`config.mk`:
```
export PLATFORM = ihp-sg13g2
export DESIGN_NAME = fram_ctrl
export DESIGN_NICKNAME = d
export VERILOG_FILES = /design/src/rtl/fram_ctrl.sv
export SDC_FILE = /design/constraint.sdc
export NUM_CORES = 1
export LEC_CHECK = 0
export BUFFER_PORTS_ARGS = -buffer_cell sg13g2_buf_2
export CAP_MARGIN = 20
export CORE_ASPECT_RATIO = 1.2
export CORE_MARGIN = 20
export CORE_UTILIZATION = 31
export DETAILED_ROUTE_END_ITERATION = 10
export GPL_TIMING_DRIVEN = 0
export HOLD_SLACK_MARGIN = 0.1
export RECOVER_POWER = 100
export SLEW_MARGIN = 20
export SYNTH_ARGS = -nofsm -noshare
export SYNTH_HDL_FRONTEND = slang
export SYNTH_SLANG_ARGS = --single-unit
```
`constraint.sdc`:
```
create_clock -name MCLK -period 1 [get_ports MCLK]
set_input_delay 0.1 -clock MCLK [delete_from_list [all_inputs] [get_ports MCLK]]
set_output_delay 0.1 -clock MCLK [all_outputs]
set_load 0.05 [all_outputs]
```
`src/rtl/fram_ctrl.sv`:
```
// FRAM wait-state controller: stalls the CPU for NWAITS cycles on accesses inside the window.
// Optional one-word read buffer compiled in with `define FRAM_PREFETCH_EN.
`timescale 1ns/1ps
module fram_ctrl #(
  parameter logic [16:0] START  = 17'h08000,
  parameter logic [16:0] DEPTH  = 17'h08000,
  parameter int          NWAITS = 1
) (
  input  logic        MCLK,
  input  logic        reset,
  input  logic        cpuREQ,
  input  logic [15:0] cpuMAB,
  input  logic [15:0] cpuMDBwrite,
  input  logic        cpuMW,
  input  logic        cpuBW,
  output logic [15:0] cpuMDBread,
  output logic        cpuWAIT,
  output logic [15:0] memMAB,
  output logic [15:0] memMDBwrite,
  output logic        memMW,
  output logic        memBW,
  input  logic [15:0] memMDBread
);

  typedef enum logic [1:0] {S_IDLE, S_WAIT, S_ACCESS} state_t;

  localparam logic [16:0] LIMIT    = START + DEPTH;
  localparam logic [2:0]  CNT_INIT = (NWAITS >= 2) ? 3'(NWAITS - 2) : 3'd0;

  state_t      state_reg, state_next;
  logic [2:0]  cnt_reg, cnt_next;
  logic [15:0] mab_reg, mdb_reg;
  logic        mw_reg, bw_reg;
  logic        hit, accept;
  logic        pf_hit;
  logic [15:0] pf_rdata;

  // 17-bit compare so a window ending at 10000h does not wrap
  assign hit = cpuREQ && ({1'b0, cpuMAB} >= START) && ({1'b0, cpuMAB} < LIMIT);

`ifdef FRAM_PREFETCH_EN
  logic        pf_valid_reg;
  logic [14:0] pf_tag_reg;
  logic [15:0] pf_data_reg;

  assign pf_hit   = hit && !cpuMW && pf_valid_reg && (cpuMAB[15:1] == pf_tag_reg);
  assign pf_rdata = cpuBW ? {8'h00, (cpuMAB[0] ? pf_data_reg[15:8] : pf_data_reg[7:0])}
                          : pf_data_reg;

  always_ff @(posedge MCLK or posedge reset) begin
    if (reset) begin
      pf_valid_reg <= 1'b0;
      pf_tag_reg   <= 15'd0;
      pf_data_reg  <= 16'h0000;
    end else if (state_reg == S_ACCESS) begin
      if (mw_reg) begin
        pf_valid_reg <= 1'b0;
      end else begin
        pf_valid_reg <= 1'b1;
        pf_tag_reg   <= mab_reg[15:1];
        pf_data_reg  <= memMDBread;
      end
    end
  end
`else
  assign pf_hit   = 1'b0;
  assign pf_rdata = 16'h0000;
`endif

  assign accept = hit && (NWAITS > 0) && !pf_hit;

  always_ff @(posedge MCLK or posedge reset) begin
    if (reset) begin
      state_reg <= S_IDLE;
      cnt_reg   <= 3'd0;
    end else begin
      state_reg <= state_next;
      cnt_reg   <= cnt_next;
    end
  end

  // Once latched the access is committed; later CPU bus changes are ignored
  always_ff @(posedge MCLK or posedge reset) begin
    if (reset) begin
      mab_reg <= 16'h0000;
      mdb_reg <= 16'h0000;
      mw_reg  <= 1'b0;
      bw_reg  <= 1'b0;
    end else if ((state_reg == S_IDLE) && accept) begin
      mab_reg <= cpuMAB;
      mdb_reg <= cpuMDBwrite;
      mw_reg  <= cpuMW;
      bw_reg  <= cpuBW;
    end
  end

  always_comb begin
    state_next = state_reg;
    cnt_next   = cnt_reg;
    case (state_reg)
      S_IDLE: begin
        if (accept) begin
          state_next = (NWAITS > 1) ? S_WAIT : S_ACCESS;
          cnt_next   = CNT_INIT;
        end
      end
      S_WAIT: begin
        if (cnt_reg == 3'd0) state_next = S_ACCESS;
        else                 cnt_next   = cnt_reg - 3'd1;
      end
      S_ACCESS: state_next = S_IDLE;
      default:  state_next = S_IDLE;
    endcase
  end

  always_comb begin
    memMAB      = cpuMAB;
    memMDBwrite = cpuMDBwrite;
    memMW       = cpuMW;
    memBW       = cpuBW;
    cpuMDBread  = memMDBread;
    cpuWAIT     = 1'b0;
    case (state_reg)
      S_IDLE: begin
        if (accept) begin
          cpuWAIT = 1'b1;
          memMW   = 1'b0;
        end else if (pf_hit) begin
          cpuMDBread = pf_rdata;
        end
      end
      S_WAIT: begin
        memMAB      = mab_reg;
        memMDBwrite = mdb_reg;
        memMW       = 1'b0;
        memBW       = bw_reg;
        cpuWAIT     = 1'b1;
      end
      S_ACCESS: begin
        memMAB      = mab_reg;
        memMDBwrite = mdb_reg;
        memMW       = mw_reg;
        memBW       = bw_reg;
      end
      default: cpuWAIT = 1'b0;
    endcase
    // An in-flight write must never reach memory while reset is held
    if (reset) begin
      cpuWAIT = 1'b0;
      memMW   = 1'b0;
    end
  end

endmodule

```
==> flow_summary.json, run 1 <==
{
  "grt_pass1_wl_mm": 12.3,
  "drt-total-wl_mm": 8.82,
  "ys_ff_latch": 35,
  "period_share": 1.07,
  "yosysTopAreaCellShare": 0.517,
  "grt_usage": 0.0574,
  "clk_pin_slew_worst_paths_ns": 0.04,
  "numPortBuffers": 87,
  "status": "complete, but fails checks",
  "viasPerCell": 5.16,
  "power_leakage_uw": 0.362,
  "crit_path_max_fanout": 7,
  "maxSlewViolCount": 0,
  "clock_sinks": 35,
  "ios": 104,
  "diodes": 0,
  "cp_num_buf_inv": 3,
  "synthTopCellsByArea": "dfrbpq_1 52%, mux2_1 36%, buf_16 4.1%",
  "rsz0062_at_grt": "yes",
  "slowest_stage": "dfrbpq_2",
  "cp_data_required_time_ns": 0.90,
  "finClkSkew_ns": 0.00333,
  "h-tree-depth": 3,
  "worst_slack_ns": -0.0748,
  "cts_root_buf": "buf_4",
  "syn-instance-count": 135,
  "synth_fp_nets": 188,
  "worst_pin_slew_ns": 0.236,
  "die-area_sq_um": 20600,
  "critical_path_class": "reg2out",
  "syn2layout_area_growth_pct": 70.1,
  "grt_pass1_vias": 1607,
  "layout_common_cells": "65 x mux2_1, 41 x buf_1, 39 x buf_2",
  "cp-end-kind": "output pin",
  "fin_crit_ns": 1.07,
  "ys_seq_area_frac": 0.517,
  "route.detailed.drc": 0,
  "fillerInstances": 523,
  "postSynthAreaPerCell_sq_um": 24.6,
  "dieHeight_um": 153,
  "antenna_found_initial": 0,
  "die_x_um": 134,
  "mappedNetlistArea_sq_um": 3320,
  "drt-initial-drc-count": 47,
  "gp_congestion": 0.532,
  "final_util": 0.548,
  "vias": 1511,
  "cp_cell_sequence": "buf_16, nor2b_2, nand2_2, buf_16, nor2_2, buf_8",
  "yosys_warnings": 1,
  "drv_cap": 0,
  "cts-buffers-inserted": 9,
  "cellPowerDensity_nw_per_um2": 715,
  "fin_nets": 343,
  "drv_fanout": 0,
  "wl_metal4_um": 75,
  "yosysUniqueCellTypes": 15,
  "critPathTopFamily": "buffers and inverters",
  "cp.arrival_ns": 0.97,
  "dp.cells": 235,
  "drive_above_1_share": 0.369,
  "ir_worst_vdd_v": 0.00468,
  "hold_viol": 0,
  "dp_hpwl_mm": 6.21,
  "timing.critical_path.from_type": "flop",
  "cts_buffer_depth": 2,
  "fin_tns_setup_ns": -2.09,
  "grt_max_degree": 9,
  "drt-pass1-iter-count": 4,
  "critPathMaxStageDelay_ns": 0.21,
  "clk_latency_ns": 0.23,
  "wl_metal2_mm": 5.51,
  "relSlewSlack": 0.906,
  "wl_metal3_mm": 3.23,
  "tap_cells": 0,
  "setup_viol": 43,
  "cts_tree": "done",
  "start_util": 0.322,
  "design.core.area_sq_um": 10300,
  "failed_checks": "setup timing",
  "synth_top_cell_by_area": "dfrbpq_1",
  "fmax_ghz": 0.930,
  "final_cell_area_sq_um": 5650,
  "final_common_cell": "mux2_1",
  "crit_top_cell": "buf_16",
  "grt_overflow": 0,
  "fin_cells": 293,
  "rows": 29,
  "ant_nets": 0,
  "min_path_type": "in2async",
  "fin_total_pwr_uw": 4040,
  "wl_per_cell_um": 30.1,
  "place_area_sq_um": 4200
}
report_power, final:
| part | internal [uW] | switching [uW] |
|---|---|---|
| clock network | 344 | 338 |
| logic | 619 | 514 |
| registers | 2150 | 72.0 |
| total | 3110 | 924 |
metal layers:
layer	share of wire	track usage
Metal5	0.0011	0
Metal4	0.0085	0
Metal3	0.37	0.0786
Metal2	0.62	0.161
logic make-up after synthesis:
kind of cell / synth area share
and+or+nand+nor: 0.0191
DFF: 0.517
muxes: 0.355
AOI/OAI and AO/OA: 0.00710
buffers and inverters: 0.102
synth_stat cells:
master and instances:
buf_2 3, mux2_1 65, nor2b_1 1, dfrbpq_1 35, buf_16 3, nor2_1 2
nor2b_2 1, buf_1 16, nand2_1 1, nand2b_1 1, inv_1 2, a21o_1 1
nand2_2 1, buf_8 2, a22oi_1 1
final timing paths:
| check | start | to | depth (start not counted) | slack (ns) |
|---|---|---|---|---|
| hold / removal | reset | mdb_reg[9]$_DFFE_PP0P_ | 2 | 0.16 |
| setup reg to reg | state_reg[1]$_DFFE_PP0P_ | mab_reg[0]$_DFFE_PP0P_ | 8 | -0.07 |
| min in group MCLK | cpuREQ | state_reg[1]$_DFFE_PP0P_ | 5 | 0.23 |
| setup / recovery | state_reg[1]$_DFFE_PP0P_ | cpuWAIT | 6 | -0.07 |
| hold reg to reg | mab_reg[15]$_DFFE_PP0P_ | mab_reg[15]$_DFFE_PP0P_ | 1 | 0.30 |
| max in group asynchronous | reset | mdb_reg[12]$_DFFE_PP0P_ | 4 | 0.27 |
metrics by stage:
step                setup slack, ns  hold slack [ns]
floorplan                    0.0260            0.231
global placement             -0.290            0.274
detailed placement           -0.724            0.291
CTS                          -0.118            0.150
global route                 -0.134            0.157
finish                      -0.0748            0.156
what timing repair did:
| item | in CTS | in global routing |
|---|---|---|
| gates resized for setup | 75 | 36 |
| setup buffers | 13 | 9 |
| endpoints found under the hold margin | 33 | 0 |
| hold buffers | 33 | 0 |
| endpoints found under the setup margin | 69 | 68 |
| pin swaps | 2 | 2 |
final cells by class:
cell class / instances / area [sq um] / share of cell area
timing repair buffer: 147 / 2210 / 0.391
sequential: 35 / 1720 / 0.304
multi-input combinational: 74 / 1270 / 0.226
buffer: 21 / 278 / 0.0492
clock buffer: 9 / 131 / 0.0231
clock inverter: 5 / 27.2 / 0.00482
inverter: 2 / 10.9 / 0.00193
(Power assumes the default switching activity.)
==> run 2, diff against run 1 <==
Settings changed: CORE_MARGIN 20 to 17, REMOVE_ABC_BUFFERS from default to 1.
==> run 2 against run 1 <==
The flow still finishes with violations (setup timing). Maximum frequency down 5.2%. Cell count down 12%. Via count down 9.1%. Die area down 8.2%. First-iteration DRC count down 17%. Clock skew up 0.0026 ns. Sequential cell count unchanged. Power down 2.8%. Routed wire length down 11%. Sequential share of layout area up 2.3 points. Non-clock buffer count down 34.
==> flow_summary.json, run 2 (synthesis gave the netlist of run 1 again) <==
{
  "die_x_um": 128,
  "ir_worst_vdd_v": 0.00446,
  "clk_latency_ns": 0.23,
  "cp_data_required_time_ns": 0.90,
  "cp.arrival_ns": 1.03,
  "grt_usage": 0.0582,
  "critical_path_class": "reg2out",
  "slowest_stage": "dfrbpq_2",
  "drive_above_1_share": 0.405,
  "reg2reg_depth": 9,
  "fin_cells": 259,
  "grt_overflow": 0,
  "min_path_type": "in2out",
  "hold_depth": 0,
  "crit_path_max_fanout": 3,
  "reg2reg_from": "state_reg[1]$_DFFE_PP0P_",
  "gp_congestion": 0.529,
  "cp_cell_sequence": "buf_8, buf_16, nor2b_2, nand2_2, buf_8, buf_16, nor2_2, buf_8",
  "power_switching_uw": 856,
  "wl_per_cell_um": 30.2,
  "power_leakage_uw": 0.379,
  "timing.critical_path.from_type": "flop",
  "timing.hold.ws_ns": 0.200,
  "dieHeight_um": 147,
  "min_to": "cpuMDBread[0]",
  "route.detailed.drc": 0,
  "antenna_found_initial": 0,
  "clock_sinks": 35,
  "fin_crit_ns": 1.13,
  "dp.cells": 199,
  "cts_root_buf": "buf_4",
  "drt-initial-drc-count": 39,
  "rr_endpoint": "mdb_reg[3]$_DFFE_PP0P_",
  "cellPowerDensity_nw_per_um2": 748,
  "maxSlewViolCount": 0,
  "viasPerCell": 5.30,
  "rows": 29,
  "holdCritStartpoint": "memMDBread[0]",
  "start_util": 0.322,
  "fmax_ghz": 0.882,
  "seqPwrFrac": 0.566,
  "cp-end-kind": "output pin",
  "grt_pass1_wl_mm": 11.5,
  "design.core.area_sq_um": 10300,
  "tap_cells": 0,
  "failed_checks": "setup timing",
  "final_util": 0.509,
  "drt-total-wl_mm": 7.82,
  "crit_top_cell": "buf_8",
  "grt_max_degree": 9,
  "fin_nets": 309,
  "r2r_slack_ns": -0.07,
  "cts-buffers-inserted": 9,
  "hold_viol": 0,
  "ios": 104,
  "h-tree-depth": 3,
  "cts_buffer_depth": 2,
  "clkPwrFrac": 0.175,
  "diodes": 0,
  "drv_cap": 0,
  "die-area_sq_um": 18900,
  "status": "complete, but fails checks",
  "layout_common_cells": "65 x mux2_1, 40 x buf_2, 34 x dfrbpq_1",
  "period_share": 1.13,
  "fin_total_pwr_uw": 3920,
  "syn2layout_area_growth_pct": 58.1,
  "switching_share": 0.218,
  "finClkSkew_ns": 0.00590,
  "ant_nets": 0,
  "drt-pass1-iter-count": 4,
  "numPortBuffers": 71,
  "dp_hpwl_mm": 5.35,
  "setup_viol": 45,
  "grt_pass1_vias": 1560,
  "combPwrFrac": 0.259,
  "relSlewSlack": 0.890,
  "final_common_cell": "mux2_1",
  "worst_pin_slew_ns": 0.277,
  "worst_slack_ns": -0.133,
  "p_int_uw": 3070,
  "critPathMaxStageDelay_ns": 0.20,
  "rsz0062_at_grt": "yes",
  "clk_pin_slew_worst_paths_ns": 0.04,
  "drv_fanout": 0,
  "vias": 1373,
  "cts_tree": "done"
}
run 2: cell count changes in the layout (fill, tap and decap cells not counted), sizes merged:
cell and delta:
buf -34
run 2: layer usage:
layer / GRT usage / vias up / wire, um
Metal5: 0 / - / 0
Metal4: 0 / 0 / 89
Metal3: 0.0902 / 7 / 3290
Metal2: 0.148 / 630 / 4450
Metal1: - / 736 / -
run 2: how the worst max path moves through the flow:
stage,startpoint,end,slack [ns],depth (start not counted)
finish,state_reg[1]$_DFFE_PP0P_,cpuWAIT,-0.13,8
global route,state_reg[1]$_DFFE_PP0P_,cpuWAIT,-0.21,8
CTS,state_reg[1]$_DFFE_PP0P_,cpuWAIT,-0.14,8
detailed placement,state_reg[1]$_DFFE_PP0P_,mdb_reg[9]$_DFFE_PP0P_,-0.48,7
global placement,state_reg[1]$_DFFE_PP0P_,cpuWAIT,-0.96,4
floorplan,state_reg[1]$_DFFE_PP0P_,cpuWAIT,-0.75,3
run 2: per-stage QoR:
stage | cell area [sq um] | setup slack [ns] | TNS [ns]
finish | 5250 | -0.133 | -3.30
global route | 5250 | -0.205 | -7.05
CTS | 5040 | -0.137 | -2.77
detailed placement | 3760 | -0.480 | -13.67
global placement | 3640 | -0.961 | -57.34
floorplan | 2990 | -0.749 | -21.85
run 2: worst max-delay path, delay by kind of cell, from the launching register on:
kind / cells / cell delay [ns]
flip-flops: 1 / 0.20
buffers and inverters: 5 / 0.41
AND/OR/NAND/NOR: 3 / 0.21
run 2: timing repair:
| action | in CTS | in global routing |
|---|---|---|
| endpoints found under the setup margin | 70 | 68 |
| gates resized for setup | 72 | 31 |
| hold buffers | 33 | 0 |
| pin swaps | 5 | 4 |
| setup buffers | 12 | 6 |
| hold endpoints to repair | 33 | 0 |
run 2: power by group through the flow:
stage	Clock, uW	Sequential (uW)	Combinational [uW]
2_1_floorplan	0	2230	504
4_1_cts	706	2220	942
3_3_place_gp	0	2250	690
6_report	688	2220	1010
3_5_place_dp	0	2240	721
5_1_grt	764	2240	1070
run 2: final cells by class:
cell class              count  area [sq um]
fillers                   540          5070
inverters                   2          10.9
clock inverters             5          27.2
multi-input cells          74          1280
clock buffers               9           131
repair buffers            134          2080
flip-flops and latches     35          1720
==> run 3, diff against run 2 <==
Settings changed: GPL_TIMING_DRIVEN 0 to default.
==> run 3 against run 2 <==
The run still ends with setup timing unresolved. Cell count is the same. First-iteration DRC count grew 64%. Routed wire length shrank 4.8%. Cell area shrank 1.8%. Critical endpoint is now memMAB[4]. Clock skew shrank 0.00062 ns. Clock power is essentially flat. Via count shrank 1.5%. Maximum frequency grew 7.3%. Register-to-register slack gained 0.11 ns. Critical path type unchanged. Global-route usage shrank 0.30 points.
==> flow_summary.json, run 3 (synthesis gave the netlist of run 1 again) <==
{
  "status": "complete, but fails checks",
  "failed_checks": "setup timing",
  "grt_pass1_wl_mm": 11.1,
  "ir_worst_vdd_v": 0.00565,
  "drt-total-wl_mm": 7.45,
  "worst_slack_ns": -0.0556,
  "finClkSkew_ns": 0.00528,
  "drv_cap": 0,
  "antenna_found_initial": 0,
  "clk_pin_slew_worst_paths_ns": 0.04,
  "cellPowerDensity_nw_per_um2": 759,
  "grt_overflow": 0,
  "min_path_type": "in2out",
  "cp.arrival_ns": 0.96,
  "fin_crit_ns": 1.06,
  "gp_congestion": 0.543,
  "layout_common_cells": "65 x mux2_1, 42 x buf_2, 34 x dfrbpq_1",
  "highest_layer": "Metal4",
  "dieHeight_um": 147,
  "switching_share": 0.218,
  "crit_path_max_fanout": 8,
  "critical_path_class": "reg2out",
  "multi_input_area_sq_um": 1280,
  "die_x_um": 128,
  "wl_metal3_mm": 2.88,
  "clock_sinks": 35,
  "wl_metal4_um": 22,
  "ant_nets": 0,
  "grt_usage": 0.0552,
  "numPortBuffers": 71,
  "cp-end-kind": "output pin",
  "tap_cells": 0,
  "combPwrFrac": 0.255,
  "h-tree-depth": 3,
  "cts-buffers-inserted": 9,
  "period_share": 1.06,
  "fin_nets": 309,
  "grt_max_degree": 9,
  "ios": 104,
  "wl_metal2_mm": 4.54,
  "p_int_uw": 3060,
  "clk_latency_ns": 0.22,
  "rows": 29,
  "final_common_cell": "mux2_1",
  "cts_tree": "done",
  "rsz0062_at_grt": "yes",
  "drv_fanout": 0,
  "start_util": 0.322,
  "route.detailed.drc": 0,
  "wl_per_cell_um": 28.8,
  "relSlewSlack": 0.906,
  "vias": 1353,
  "cp_data_required_time_ns": 0.90,
  "timing.hold.ws_ns": 0.200,
  "clkPwrFrac": 0.175,
  "grt_pass1_vias": 1568,
  "fmax_ghz": 0.947,
  "diodes": 0,
  "die-area_sq_um": 18900,
  "power_leakage_uw": 0.380,
  "fin_total_pwr_uw": 3910,
  "drive_above_1_share": 0.386,
  "fillerInstances": 548,
  "power_switching_uw": 853,
  "drt-pass1-iter-count": 4,
  "setup_viol": 29,
  "viasPerCell": 5.22,
  "drt-initial-drc-count": 64,
  "design.core.area_sq_um": 10300,
  "maxSlewViolCount": 0,
  "dp_hpwl_mm": 5.05,
  "syn2layout_area_growth_pct": 55.2,
  "cts_buffer_depth": 2,
  "timing.critical_path.from_type": "flop",
  "register_area_sq_um": 1720,
  "cts_root_buf": "buf_4",
  "worst_pin_slew_ns": 0.237,
  "seqPwrFrac": 0.570,
  "hold_viol": 0
}
-- run 3: path summary, 6_finish.rpt --
path                                           from                       to  slack [ns]  cells past startpoint
max                        state_reg[1]$_DFFE_PP0P_                memMAB[4]       -0.06                      4
min                                   memMDBread[0]            cpuMDBread[0]        0.20                      0
max reg2reg                state_reg[1]$_DFFE_PP0P_  mdb_reg[14]$_DFFE_PP0P_        0.04                      6
min reg2reg                      bw_reg$_DFFE_PP0P_       bw_reg$_DFFE_PP0P_        0.32                      1
max in group asynchronous                     reset   mdb_reg[5]$_DFFE_PP0P_        0.23                      4
min in group asynchronous                     reset       mw_reg$_DFFE_PP0P_        0.21                      2
-- run 3: worst max-delay path, stage by stage, from the launching register on --
cell and delay, ns:
dfrbpq_2 0.25, buf_8 0.12, buf_16 0.07, mux2_1 0.18
buf_8 0.11
-- run 3: area by class of cell --
cell class / count / share of cell area
clock buffers: 9 / 0.0254
clock inverters: 5 / 0.00528
inverters: 2 / 0.00211
multi-input cells: 74 / 0.248
flip-flops and latches: 35 / 0.333
repair buffers: 134 / 0.386
-- run 3: per-stage QoR --
step	instances	utilization	setup WS [ns]	cell area [sq um]	setup TNS, ns
floorplan	111	-	-0.749	2990	-21.85
global placement	202	0.378	0.108	3890	0
detailed placement	202	0.378	0.0721	3890	0
CTS	252	0.473	-0.0455	4870	-0.751
global route	259	0.499	-0.122	5150	-2.93
finish	259	0.499	-0.0556	5150	-0.754
-- run 3: metal layers --
metal / vias to the layer above / GRT usage
Metal5: - / 0
Metal4: 0 / 0
Metal3: 8 / 0.0794
Metal2: 615 / 0.148
Metal1: 730 / -
-- run 3: timing repair --
action                                  CTS  global route
setup buffers                             3             7
pin swaps                                 0             5
gates resized for setup                  41            31
endpoints found under the setup margin   34            35
hold buffers                             33             0
hold endpoints to repair                 33             0
-- run 3: power by group through the flow --
stage               Sequential (uW)  Clock (uW)  Combinational, uW
floorplan                      2230           0                504
global placement               2240           0                736
detailed placement             2240           0                740
CTS                            2230         705                901
global route                   2240         770               1050
finish                         2230         685                997
